<file path="src/rtl/task1_rom_pkg.sv">
// ---------------------------------------------------------------------------
// task1_rom_pkg
// Shared constants for the task-1 program ROM:
//   - word width, address width and depth of the program memory
//   - named instruction words (NOP, HALT) and the program length
//   - register field codes (t0, t1, s0, s1)
//   - program_word(): the constant contents lookup, one word per address
// ---------------------------------------------------------------------------
package task1_rom_pkg;

   localparam int WORD_W   = 10;
   localparam int ADDR_W   = 10;
   localparam int DEPTH    = 1024;
   localparam int PROG_LEN = 10;

   localparam logic [WORD_W-1:0] NOP  = 10'b0000000000;
   localparam logic [WORD_W-1:0] HALT = 10'b0010000010;

   typedef enum logic [1:0] {
      REG_T0 = 2'b00,
      REG_T1 = 2'b01,
      REG_S0 = 2'b10,
      REG_S1 = 2'b11
   } reg_code_t;

   // Program f = x + y with x at RAM[0], y at RAM[1], result to RAM[2].
   localparam logic [WORD_W-1:0] I_SUB_T0_T0_T0 = 10'b0000000001;
   localparam logic [WORD_W-1:0] I_LOAD_S0_0_S0 = 10'b1101010000;
   localparam logic [WORD_W-1:0] I_LOAD_T1_0_S0 = 10'b1101001000;
   localparam logic [WORD_W-1:0] I_LOAD_S1_1_S0 = 10'b1101011001;
   localparam logic [WORD_W-1:0] I_ADD_T1_S1_T1 = 10'b0001101000;
   localparam logic [WORD_W-1:0] I_STORE_T1_2S0 = 10'b1111001010;

   // Constant contents of the whole memory. Everything past the program
   // reads as NOP, so every one of the 1024 addresses is defined.
   function automatic logic [WORD_W-1:0] program_word(input logic [ADDR_W-1:0] addr);
      logic [WORD_W-1:0] word;
      word = NOP;
      case (addr)
         10'd0:   word = I_SUB_T0_T0_T0;  // sub t0,t0,t0 (clear t0)
         10'd1:   word = I_LOAD_S0_0_S0;  // load s0,0(s0)
         10'd2:   word = NOP;             // load-use delay slot
         10'd3:   word = I_LOAD_T1_0_S0;  // load t1,0(s0)  -> x
         10'd4:   word = I_LOAD_S1_1_S0;  // load s1,1(s0)  -> y
         10'd5:   word = NOP;             // load-use delay slot
         10'd6:   word = I_ADD_T1_S1_T1;  // add t1,s1,t1
         10'd7:   word = I_STORE_T1_2S0;  // store t1,2(s0) -> f
         10'd8:   word = NOP;
         10'd9:   word = HALT;
         default: word = NOP;
      endcase
      return word;
   endfunction

endpackage

</file>
<file path="src/rtl/task1_rom.sv">
// ---------------------------------------------------------------------------
// task1_rom
// Read-only 1024 x 10-bit program memory holding the task-1 program.
// One-cycle registered read; no write path.
// Ports:
//   clk        in   1   single clock, rising edge
//   reset      in   1   synchronous, active-high; clears read_data
//   address    in  10   instruction word address (all values valid)
//   read_data  out 10   registered instruction word
// ---------------------------------------------------------------------------
module task1_rom
   import task1_rom_pkg::*;
(
   input  logic              clk,
   input  logic              reset,
   input  logic [ADDR_W-1:0] address,
   output logic [WORD_W-1:0] read_data
);

   logic [WORD_W-1:0] read_data_next;

   // Contents are a pure function of the address, so they exist from time
   // zero and are unaffected by reset.
   always_comb begin
      read_data_next = program_word(address);
   end

   // Reset wins over the read at the same edge.
   always_ff @(posedge clk) begin
      if (reset) begin
         read_data <= '0;
      end else begin
         read_data <= read_data_next;
      end
   end

endmodule

</file>
<file path="config.mk">
export PLATFORM = ihp-sg13g2
export DESIGN_NAME = task1_rom
export DESIGN_NICKNAME = d
export VERILOG_FILES = /design/src/rtl/task1_rom_pkg.sv /design/src/rtl/task1_rom.sv
export SDC_FILE = /design/constraint.sdc
export NUM_CORES = 1
export LEC_CHECK = 0
export BUFFER_PORTS_ARGS = -buffer_cell sg13g2_buf_2
export CORE_AREA = 30 30 93 96
export CTS_BUF_LIST = sg13g2_buf_16
export CTS_CLUSTER_DIAMETER = 30
export DETAILED_ROUTE_END_ITERATION = 12
export DIE_AREA = 0 0 123 126
export PLACE_DENSITY = 0.4
export SYNTH_ARGS = -nofsm -noshare
export SYNTH_HDL_FRONTEND = slang
export SYNTH_SLANG_ARGS = --single-unit
</file>
<file path="constraint.sdc">
create_clock -name clk -period 0.8 [get_ports clk]
set_input_delay 0.08 -clock clk [delete_from_list [all_inputs] [get_ports clk]]
set_output_delay 0.08 -clock clk [all_outputs]
set_load 0.05 [all_outputs]
</file>
==> results by group, run 1 <==
Status
  • Status: finished, final reports clean

Critical path
  • Critical path class: input pin to flip-flop
  • CP arrival: 0.65 ns
  • CP Max Fanout: 6
  • Crit end category: flip-flop
  • Startpoint Class: input pin
  • Critical path required time: 0.78 ns

Floorplan
  • I/O Pins: 22
  • Full die area: 15500 um^2
  • Core Area: 4010 um^2
  • Row count: 17
  • Die X: 123 um
  • Die Y: 126 um
  • N_taps: 0
  • Initial Utilization: 0.1462

Timing
  • Final hold vios: 0
  • Tcrit/Tclk final: 0.8381
  • Final Max Tran Viols: 0
  • Final setup TNS: 0 ns
  • Max-fanout violation count: 0
  • Maximum clock rate: 1492 MHz
  • Post-route minimum period: 0.6704 ns
  • Final Setup Violations: 0
  • Least-Margin Pin Slew: 0.1310 ns
  • Rel. slew slack: 0.9477
  • Min Hold Slack: 0.1309 ns
  • RSZ-0062 raised after global routing: false

Drt
  • WL/cell: 25.87 um
  • Final ANT Viol Nets: 0
  • Iteration-0 DRC Markers: 24
  • Via density: 4.694
  • DR DRC count: 0
  • Router iterations before antenna repair: 3
  • Vias: 291
  • Routed WL: 1.604 mm

Synthesis
  • Cell with the most instances after synthesis: dfrbpq_1
  • Largest area contributor in the netlist: dfrbpq_1
  • Yosys Warn Count: 1
  • Synth Register Bits: 7
  • Distinct cell type count after synthesis: 16
  • Mean post-synth cell area: 17.24 um^2
  • Area share of the largest cell type after synthesis: 0.5851
  • Post-synthesis sequential area ratio: 0.5851
  • Gate count after technology mapping: 34
  • Synth top area cells: dfrbpq_1, a21oi_1, nor3_1, buf_1, inv_1
  • Top post-synthesis cells by count: dfrbpq_1, a21oi_1, inv_1
  • Synth Flop Type: dfrbpq_1
  • Synth Cell Area: 586.1 um^2

Final layout
  • Max reg flops: 7
  • Nets@finish: 75
  • # diodes: 0
  • Regs by FF count: read_data (7)
  • Fill count: 295
  • Area Growth Syn to Fin: 61.30%
  • Share of post-route cells with drive strength above 1: 0.4032
  • Top reg by flops: read_data

Job
  • Max Cap Violations: 0

Clock tree
  • Cells resized by post-CTS repair: 0
  • CTS Hold Buffers Added: 0
  • Clk buf depth: 2
  • H-tree depth: 1
  • CTS tree: done
  • Num CTS Buffers: 3
  • TritonCTS sink count: 7
  • Root buf cell: buf_16
  • Clock Pin Slew Worst Setup and Hold Paths: 0.02 ns
  • Setup Fix Bufs, Post-CTS: 0

Placement
  • Port bufs: 20
  • DP HPWL: 1.381 mm
  • GP Congestion: 0.5344

Global routing
  • Total track usage: 0.01617
  • First-pass GRT wire length: 2.383 mm
  • Grt total ovfl: 0
  • Vias in the first global route: 330
  • Initial antenna violation count: 0
  • Pin count of the biggest net entering global routing: 8

Power and ir drop
  • Peak VDD IR: 7761 uV
  • Power per cell area: 1274 nW/um^2
  • Leak: 194.6 nW

Hold path
  • Hold WC Path Type: input pin to flip-flop
worst max-delay path: stages:
cell	delay (ns)
buf_2	0.06
nor4_2	0.16
nand4_1	0.14
buf_4	0.11
nor3_1	0.10
power breakdown:
part           internal [mW]  total [mW]  switching [mW]
registers              0.476       0.476       0.0000726
logic                 0.0209      0.0511          0.0302
clock network          0.548       0.678           0.130
per-stage QoR:
step,setup WS [ns],cell area [um^2],cells,utilization,total power [mW]
2_1_floorplan,0.08076,629.6,40,-,0.5019
3_3_place_gp,0.02652,803.8,58,0.2005,0.5278
3_5_place_dp,0.01438,803.8,58,0.2005,0.5285
4_1_cts,0.1431,945.3,62,0.2357,1.216
5_1_grt,0.08729,945.3,62,0.2357,1.246
6_report,0.1296,945.3,62,0.2357,1.204
metal layers:
layer,wire length (um),share of wire,global-route usage,vias up
Metal5,0,0,0,-
Metal1,-,-,-,165
Metal4,0,0,0,0
Metal2,743,0.46,0.03705,126
Metal3,861,0.54,0.02859,0
worst paths after layout:
path                   start                      end  cells past startpoint
setup / recovery  address[7]  read_data[5]$_SDFF_PP0_                      5
hold / removal    address[1]  read_data[4]$_SDFF_PP0_                      2
layout by cell type (no fill, tap or decap), types with 2 or more instances in the layout:
cell type  count
a21oi_1        4
buf_16         3
buf_2         20
dfrbpq_1       7
inv_1          5
nand3_1        2
nand4_1        2
nor3_1         3
tiehi          7
cell families after synthesis:
family,Yosys count,synth area share
AND/OR/NAND/NOR,12,0.2136
flip-flops,7,0.5851
buffers and inverters,7,0.07430
AO/OA/AOI/OAI,5,0.07740
other,2,0.02477
XOR/XNOR,1,0.02477
cell type report:
| class | instances | area (um^2) | area share |
|---|---|---|---|
| Sequential cell | 7 | 342.9 | 0.3628 |
| Inverter | 4 | 21.77 | 0.02303 |
| Clock inverter | 1 | 5.443 | 0.005758 |
| Tie cell | 8 | 58.06 | 0.06142 |
| Multi-Input combinational cell | 18 | 185.1 | 0.1958 |
| Clock buffer | 3 | 136.1 | 0.1440 |
| Timing Repair Buffer | 21 | 196.0 | 0.2073 |
No activity file was read; power rests on OpenSTA's default activity.
==> run 2, diff against run 1 <==
--- a/config.mk
+++ b/config.mk
@@ -5,13 +5,14 @@
 export SDC_FILE = /design/constraint.sdc
 export NUM_CORES = 1
 export LEC_CHECK = 0
+export ABC_AREA = 1
 export BUFFER_PORTS_ARGS = -buffer_cell sg13g2_buf_2
 export CORE_AREA = 30 30 93 96
 export CTS_BUF_LIST = sg13g2_buf_16
 export CTS_CLUSTER_DIAMETER = 30
 export DETAILED_ROUTE_END_ITERATION = 12
 export DIE_AREA = 0 0 123 126
-export PLACE_DENSITY = 0.4
+export PLACE_DENSITY = 0.41
 export SYNTH_ARGS = -nofsm -noshare
 export SYNTH_HDL_FRONTEND = slang
 export SYNTH_SLANG_ARGS = --single-unit
==> results by group, run 2 <==
Hold path
  • Hold depth: 3
  • Critical hold path startpoint: address[1]
  • Hold WC Path Type: input pin to flip-flop
  • Hold EP: read_data[5]$_SDFF_PP0_

Critical path
  • Critical path required time: 0.72 ns
  • Crit end category: output port
  • Critical path class: flip-flop to output port
  • Worst Path Buf+Inv: 1
  • Slowest-stage cell, CP: dfrbpq_1
  • CP top delay family: flip-flops
  • CP Max Fanout: 2
  • Startpoint Class: flip-flop
  • CP arrival: 0.45 ns
  • Delay of the slowest critical-path stage: 0.18 ns
  • CP Cell Sequence: buf_2
  • Crit path depth: 1

Power and ir drop
  • Leak: 193.0 nW
  • Power per cell area: 1198 nW/um^2
  • Peak VDD IR: 525.1 uV

Drt
  • Metal4 wire length: 0 um
  • Metal3 WL: 792 um
  • DRT Metal2 WL: 701 um
  • Routed WL: 1.494 mm
  • WL/cell: 20.19 um
  • Iteration-0 DRC Markers: 8
  • Router iterations before antenna repair: 3
  • DR DRC count: 0
  • Via density: 4.297
  • Final ANT Viol Nets: 0
  • Vias: 318

Clock tree
  • CTS tree: done
  • CTS Hold Buffers Added: 0
  • TritonCTS sink count: 7
  • Clock Pin Slew Worst Setup and Hold Paths: 0.02 ns
  • Cells resized by post-CTS repair: 0
  • Num CTS Buffers: 3
  • Clk buf depth: 2
  • H-tree depth: 1
  • Setup Fix Bufs, Post-CTS: 0
  • Root buf cell: buf_16

Final layout
  • # diodes: 0
  • Most common cell after layout, fill and taps aside: buf_2
  • Top reg by flops: read_data
  • Area Growth Syn to Fin: 51.77%
  • Share of post-route cells with drive strength above 1: 0.4054
  • Final design utilization: 0.2520
  • Fill count: 287
  • Nets@finish: 87
  • Max reg flops: 7
  • Regs by FF count: read_data (7)
  • Most frequent cells in the layout: buf_2, nand2_1, dfrbpq_1, tiehi, inv_1

Placement
  • Pre-CTS WS: 0.1802 ns
  • Port bufs: 20
  • GP Congestion: 0.4966
  • DP HPWL: 1.384 mm

Synthesis
  • Distinct cell type count after synthesis: 11
  • Synth Register Bits: 7
  • Gate count after technology mapping: 47
  • Post-synthesis sequential area ratio: 0.5150
  • Largest family of logic cells by synthesized area: simple AND/OR/NAND/NOR gates
  • Compound-gate portion of the synthesized area: 0
  • Largest area contributor in the netlist: dfrbpq_1
  • Yosys Warn Count: 1
  • Simple-Gate Fraction of Synth Area: 0.3896
  • Cell with the most instances after synthesis: nand2_1
  • XOR/XNOR Fraction of Synth Area: 0
  • Synth Cell Area: 665.9 um^2
  • Synth top area cells: dfrbpq_1, nand2_1, nor2b_1, nor2_2, nand3_1
  • Mean post-synth cell area: 14.17 um^2
  • Synth Flop Type: dfrbpq_1
  • Area share of the largest cell type after synthesis: 0.5150
  • Post-synthesis mux area share: 0
  • Top post-synthesis cells by count: nand2_1, dfrbpq_1, inv_1, nor2b_1

Floorplan
  • Initial Utilization: 0.1661
  • Full die area: 15500 um^2
  • Die Y: 126 um
  • Core Area: 4010 um^2
  • Die X: 123 um
  • I/O Pins: 22
  • Row count: 17
  • N_taps: 0

Timing
  • Post-route minimum period: 0.5292 ns
  • Final Setup Violations: 0
  • Tcrit/Tclk final: 0.6615
  • RSZ-0062 raised after global routing: false
  • Final Max Tran Viols: 0
  • Rel. slew slack: 0.9535
  • Least-Margin Pin Slew: 0.1165 ns
  • Maximum clock rate: 1890 MHz
  • Final setup TNS: 0 ns
  • Post-layout worst setup margin: 0.2708 ns
  • Final hold vios: 0
  • Max-fanout violation count: 0

Global routing
  • Total track usage: 0.01475
  • First-pass GRT wire length: 2.296 mm
  • Grt total ovfl: 0
  • Initial antenna violation count: 0
  • Pin count of the biggest net entering global routing: 7
  • Vias in the first global route: 360

Job
  • Max Cap Violations: 0

Status
  • Status: finished, final reports clean
run 2: cell count changes in the layout (fill, tap and decap cells not counted), sizes merged, moves of 2 or more:
| cell | change |
|---|---|
| a21oi | -4 |
| nand2 | +12 |
| nand3 | +2 |
| nand4 | -2 |
| nor2 | +7 |
| nor2b | +5 |
| nor3 | -3 |
run 2: power by group:
part / internal [mW] / total (mW) / switching [mW]
logic: 0.0287 / 0.0626 / 0.0339
registers: 0.476 / 0.476 / 0.000108
clock network: 0.548 / 0.672 / 0.124
total: 1.05 / 1.21 / 0.158
run 2: metal layers:
| metal | vias to the layer above | track usage | part of all wire |
|---|---|---|---|
| Metal5 | - | 0 | 0 |
| Metal4 | 0 | 0 | 0 |
| Metal3 | 0 | 0.02792 | 0.53 |
| Metal2 | 129 | 0.03137 | 0.47 |
| Metal1 | 189 | - | - |
run 2: cells by family (layout without fill, tap and decap cells):
kind of cell,Yosys count,count (layout)
AND/OR/NAND/NOR,30,30
buffers and inverters,8,29
flip-flops,7,7
other,2,8
run 2: worst max-delay path by stage:
stage,startpoint,end,slack [ns]
after CTS,read_data[8]$_SDFF_PP0_,read_data[8],0.26
after floorplan,read_data[7]$_SDFF_PP0_,read_data[7],0.17
after global placement,address[0],read_data[4]$_SDFF_PP0_,0.18
after detailed placement,address[5],read_data[4]$_SDFF_PP0_,0.18
after global routing,address[0],read_data[4]$_SDFF_PP0_,0.23
final,read_data[8]$_SDFF_PP0_,read_data[8],0.27
run 2: layout make-up:
| class | instances | area, um^2 | share of cell area |
|---|---|---|---|
| tie cells | 8 | 58.06 | 0.05745 |
| inverters | 5 | 27.22 | 0.02693 |
| flip-flops and latches | 7 | 342.9 | 0.3393 |
| repair buffers | 20 | 181.4 | 0.1795 |
| clock buffers | 3 | 136.1 | 0.1347 |
| multi-input cells | 30 | 259.5 | 0.2567 |
| clock inverters | 1 | 5.443 | 0.005386 |
run 2: stage by stage:
| stage | hold WS [ns] | instance area (um^2) | cells | total power [mW] |
|---|---|---|---|---|
| global placement | 0.2822 | 869.1 | 70 | 0.5411 |
| CTS | 0.1488 | 1011 | 74 | 1.219 |
| floorplan | 0.1743 | 709.4 | 53 | 0.5155 |
| detailed placement | 0.2736 | 869.1 | 70 | 0.5410 |
| finish | 0.1502 | 1011 | 74 | 1.211 |
| global route | 0.1633 | 1011 | 74 | 1.244 |
==> run 3, diff against run 2 <==
--- a/config.mk
+++ b/config.mk
@@ -5,14 +5,14 @@
 export SDC_FILE = /design/constraint.sdc
 export NUM_CORES = 1
 export LEC_CHECK = 0
-export ABC_AREA = 1
+export ABC_AREA = 0
 export BUFFER_PORTS_ARGS = -buffer_cell sg13g2_buf_2
 export CORE_AREA = 30 30 93 96
 export CTS_BUF_LIST = sg13g2_buf_16
 export CTS_CLUSTER_DIAMETER = 30
 export DETAILED_ROUTE_END_ITERATION = 12
 export DIE_AREA = 0 0 123 126
-export PLACE_DENSITY = 0.41
+export PLACE_DENSITY = 0.39
 export SYNTH_ARGS = -nofsm -noshare
 export SYNTH_HDL_FRONTEND = slang
 export SYNTH_SLANG_ARGS = --single-unit
==> results by group, run 3 (same netlist as run 1, synthesis figures left out) <==
Drt
  • DRT Metal2 WL: 801 um
  • Routed WL: 1.595 mm
  • Final ANT Viol Nets: 0
  • Router iterations before antenna repair: 2
  • Vias: 272
  • Metal4 wire length: 2 um
  • Via density: 4.387
  • WL/cell: 25.73 um
  • Iteration-0 DRC Markers: 13
  • DR DRC count: 0
  • Metal3 WL: 792 um

Power and ir drop
  • Power per cell area: 1275 nW/um^2
  • Peak VDD IR: 9906 uV
  • Leak: 194.2 nW

Final layout
  • Regs by FF count: read_data (7)
  • Area Growth Syn to Fin: 61.30%
  • Top reg by flops: read_data
  • Max reg flops: 7
  • Share of post-route cells with drive strength above 1: 0.4032
  • Nets@finish: 75
  • Most common cell after layout, fill and taps aside: buf_2
  • Most frequent cells in the layout: buf_2, dfrbpq_1, tiehi
  • Post-route cell area: 945.3 um^2
  • # diodes: 0

Timing
  • Maximum clock rate: 1514 MHz
  • Final Max Tran Viols: 0
  • Final hold vios: 0
  • Rel. slew slack: 0.9490
  • Final Setup Violations: 0
  • Post-route minimum period: 0.6605 ns
  • RSZ-0062 raised after global routing: false
  • Post-layout worst setup margin: 0.1395 ns
  • Tcrit/Tclk final: 0.8256
  • Max-fanout violation count: 0
  • Final setup TNS: 0 ns
  • Least-Margin Pin Slew: 0.1279 ns

Clock tree
  • CTS tree: done
  • Root buf cell: buf_16
  • Setup Fix Bufs, Post-CTS: 0
  • TritonCTS sink count: 7
  • Clk buf depth: 2
  • Clock Pin Slew Worst Setup and Hold Paths: 0.02 ns
  • Num CTS Buffers: 3
  • H-tree depth: 1
  • CTS Hold Buffers Added: 0
  • Cells resized by post-CTS repair: 0

Floorplan
  • N_taps: 0
  • Initial Utilization: 0.1462
  • Full die area: 15500 um^2
  • Core Area: 4010 um^2
  • I/O Pins: 22
  • Die Y: 126 um
  • Row count: 17
  • Die X: 123 um

Global routing
  • Pin count of the biggest net entering global routing: 8
  • Vias in the first global route: 322
  • Initial antenna violation count: 0
  • Total track usage: 0.01598
  • Grt total ovfl: 0
  • First-pass GRT wire length: 2.347 mm

Critical path
  • CP Max Fanout: 6
  • Critical path required time: 0.78 ns
  • Worst Setup SP: address[7]
  • Critical path endpoint: read_data[5]$_SDFF_PP0_
  • CP arrival: 0.65 ns
  • Critical path class: input pin to flip-flop
  • Crit end category: flip-flop
  • Startpoint Class: input pin

Status
  • Status: finished, final reports clean

Placement
  • Port bufs: 20
  • Pre-CTS WS: 0.01694 ns
  • Dpl cell area: 803.8 um^2
  • DP HPWL: 1.379 mm
  • GP Congestion: 0.5368

Hold path
  • Hold WC Path Type: input pin to flip-flop

Job
  • Max Cap Violations: 0
## run 3: cell types whose count changed in the layout (fill, tap and decap cells not counted), sizes merged, moves of 2 or more
| cell | previous run | this run |
|---|---|---|
| a21oi | 0 | 4 |
| nand2 | 13 | 1 |
| nand3 | 4 | 2 |
| nand4 | 0 | 2 |
| nor2 | 8 | 1 |
| nor2b | 5 | 0 |
| nor3 | 0 | 3 |
## run 3: cell type report
class | instances | area (um^2)
Multi-Input combinational cell | 18 | 185.1
Timing Repair Buffer | 21 | 196.0
Tie cell | 8 | 58.06
Clock inverter | 1 | 5.443
Inverter | 4 | 21.77
Sequential cell | 7 | 342.9
Clock buffer | 3 | 136.1
Fill cell | 295 | 3065
## run 3: how the worst min path moves through the flow
stage,start,to,cells past startpoint
2_1_floorplan,address[0],read_data[0]$_SDFF_PP0_,1
3_3_place_gp,address[1],read_data[4]$_SDFF_PP0_,2
3_5_place_dp,address[1],read_data[4]$_SDFF_PP0_,2
4_1_cts,address[1],read_data[4]$_SDFF_PP0_,2
5_1_grt,address[1],read_data[4]$_SDFF_PP0_,2
6_report,address[1],read_data[4]$_SDFF_PP0_,2
## run 3: metrics by stage
| step | hold WS (ns) | cells | power, mW | utilization |
|---|---|---|---|---|
| 5_1_grt | 0.1379 | 62 | 1.242 | 0.2357 |
| 4_1_cts | 0.1274 | 62 | 1.217 | 0.2357 |
| 3_3_place_gp | 0.2526 | 58 | 0.5279 | 0.2005 |
| 3_5_place_dp | 0.2577 | 58 | 0.5286 | 0.2005 |
| 2_1_floorplan | 0.1379 | 40 | 0.5019 | - |
| 6_report | 0.1332 | 62 | 1.206 | 0.2357 |
## run 3: power breakdown
group,switching (mW),internal [mW]
Combinational,0.0294,0.0209
Sequential,0.0000729,0.476
Clock,0.132,0.548
## run 3: metal layers
layer | part of all wire | up-vias | global-route usage
Metal5 | 0 | - | 0
Metal4 | 0.0013 | 0 | 0
Metal3 | 0.50 | 2 | 0.02679
Metal2 | 0.50 | 105 | 0.03854
Metal1 | - | 165 | -
## run 3: critical path, cell delays in order
cell,delay [ns]
buf_2,0.06
nor4_2,0.16
nand4_1,0.14
buf_4,0.11
nor3_1,0.09
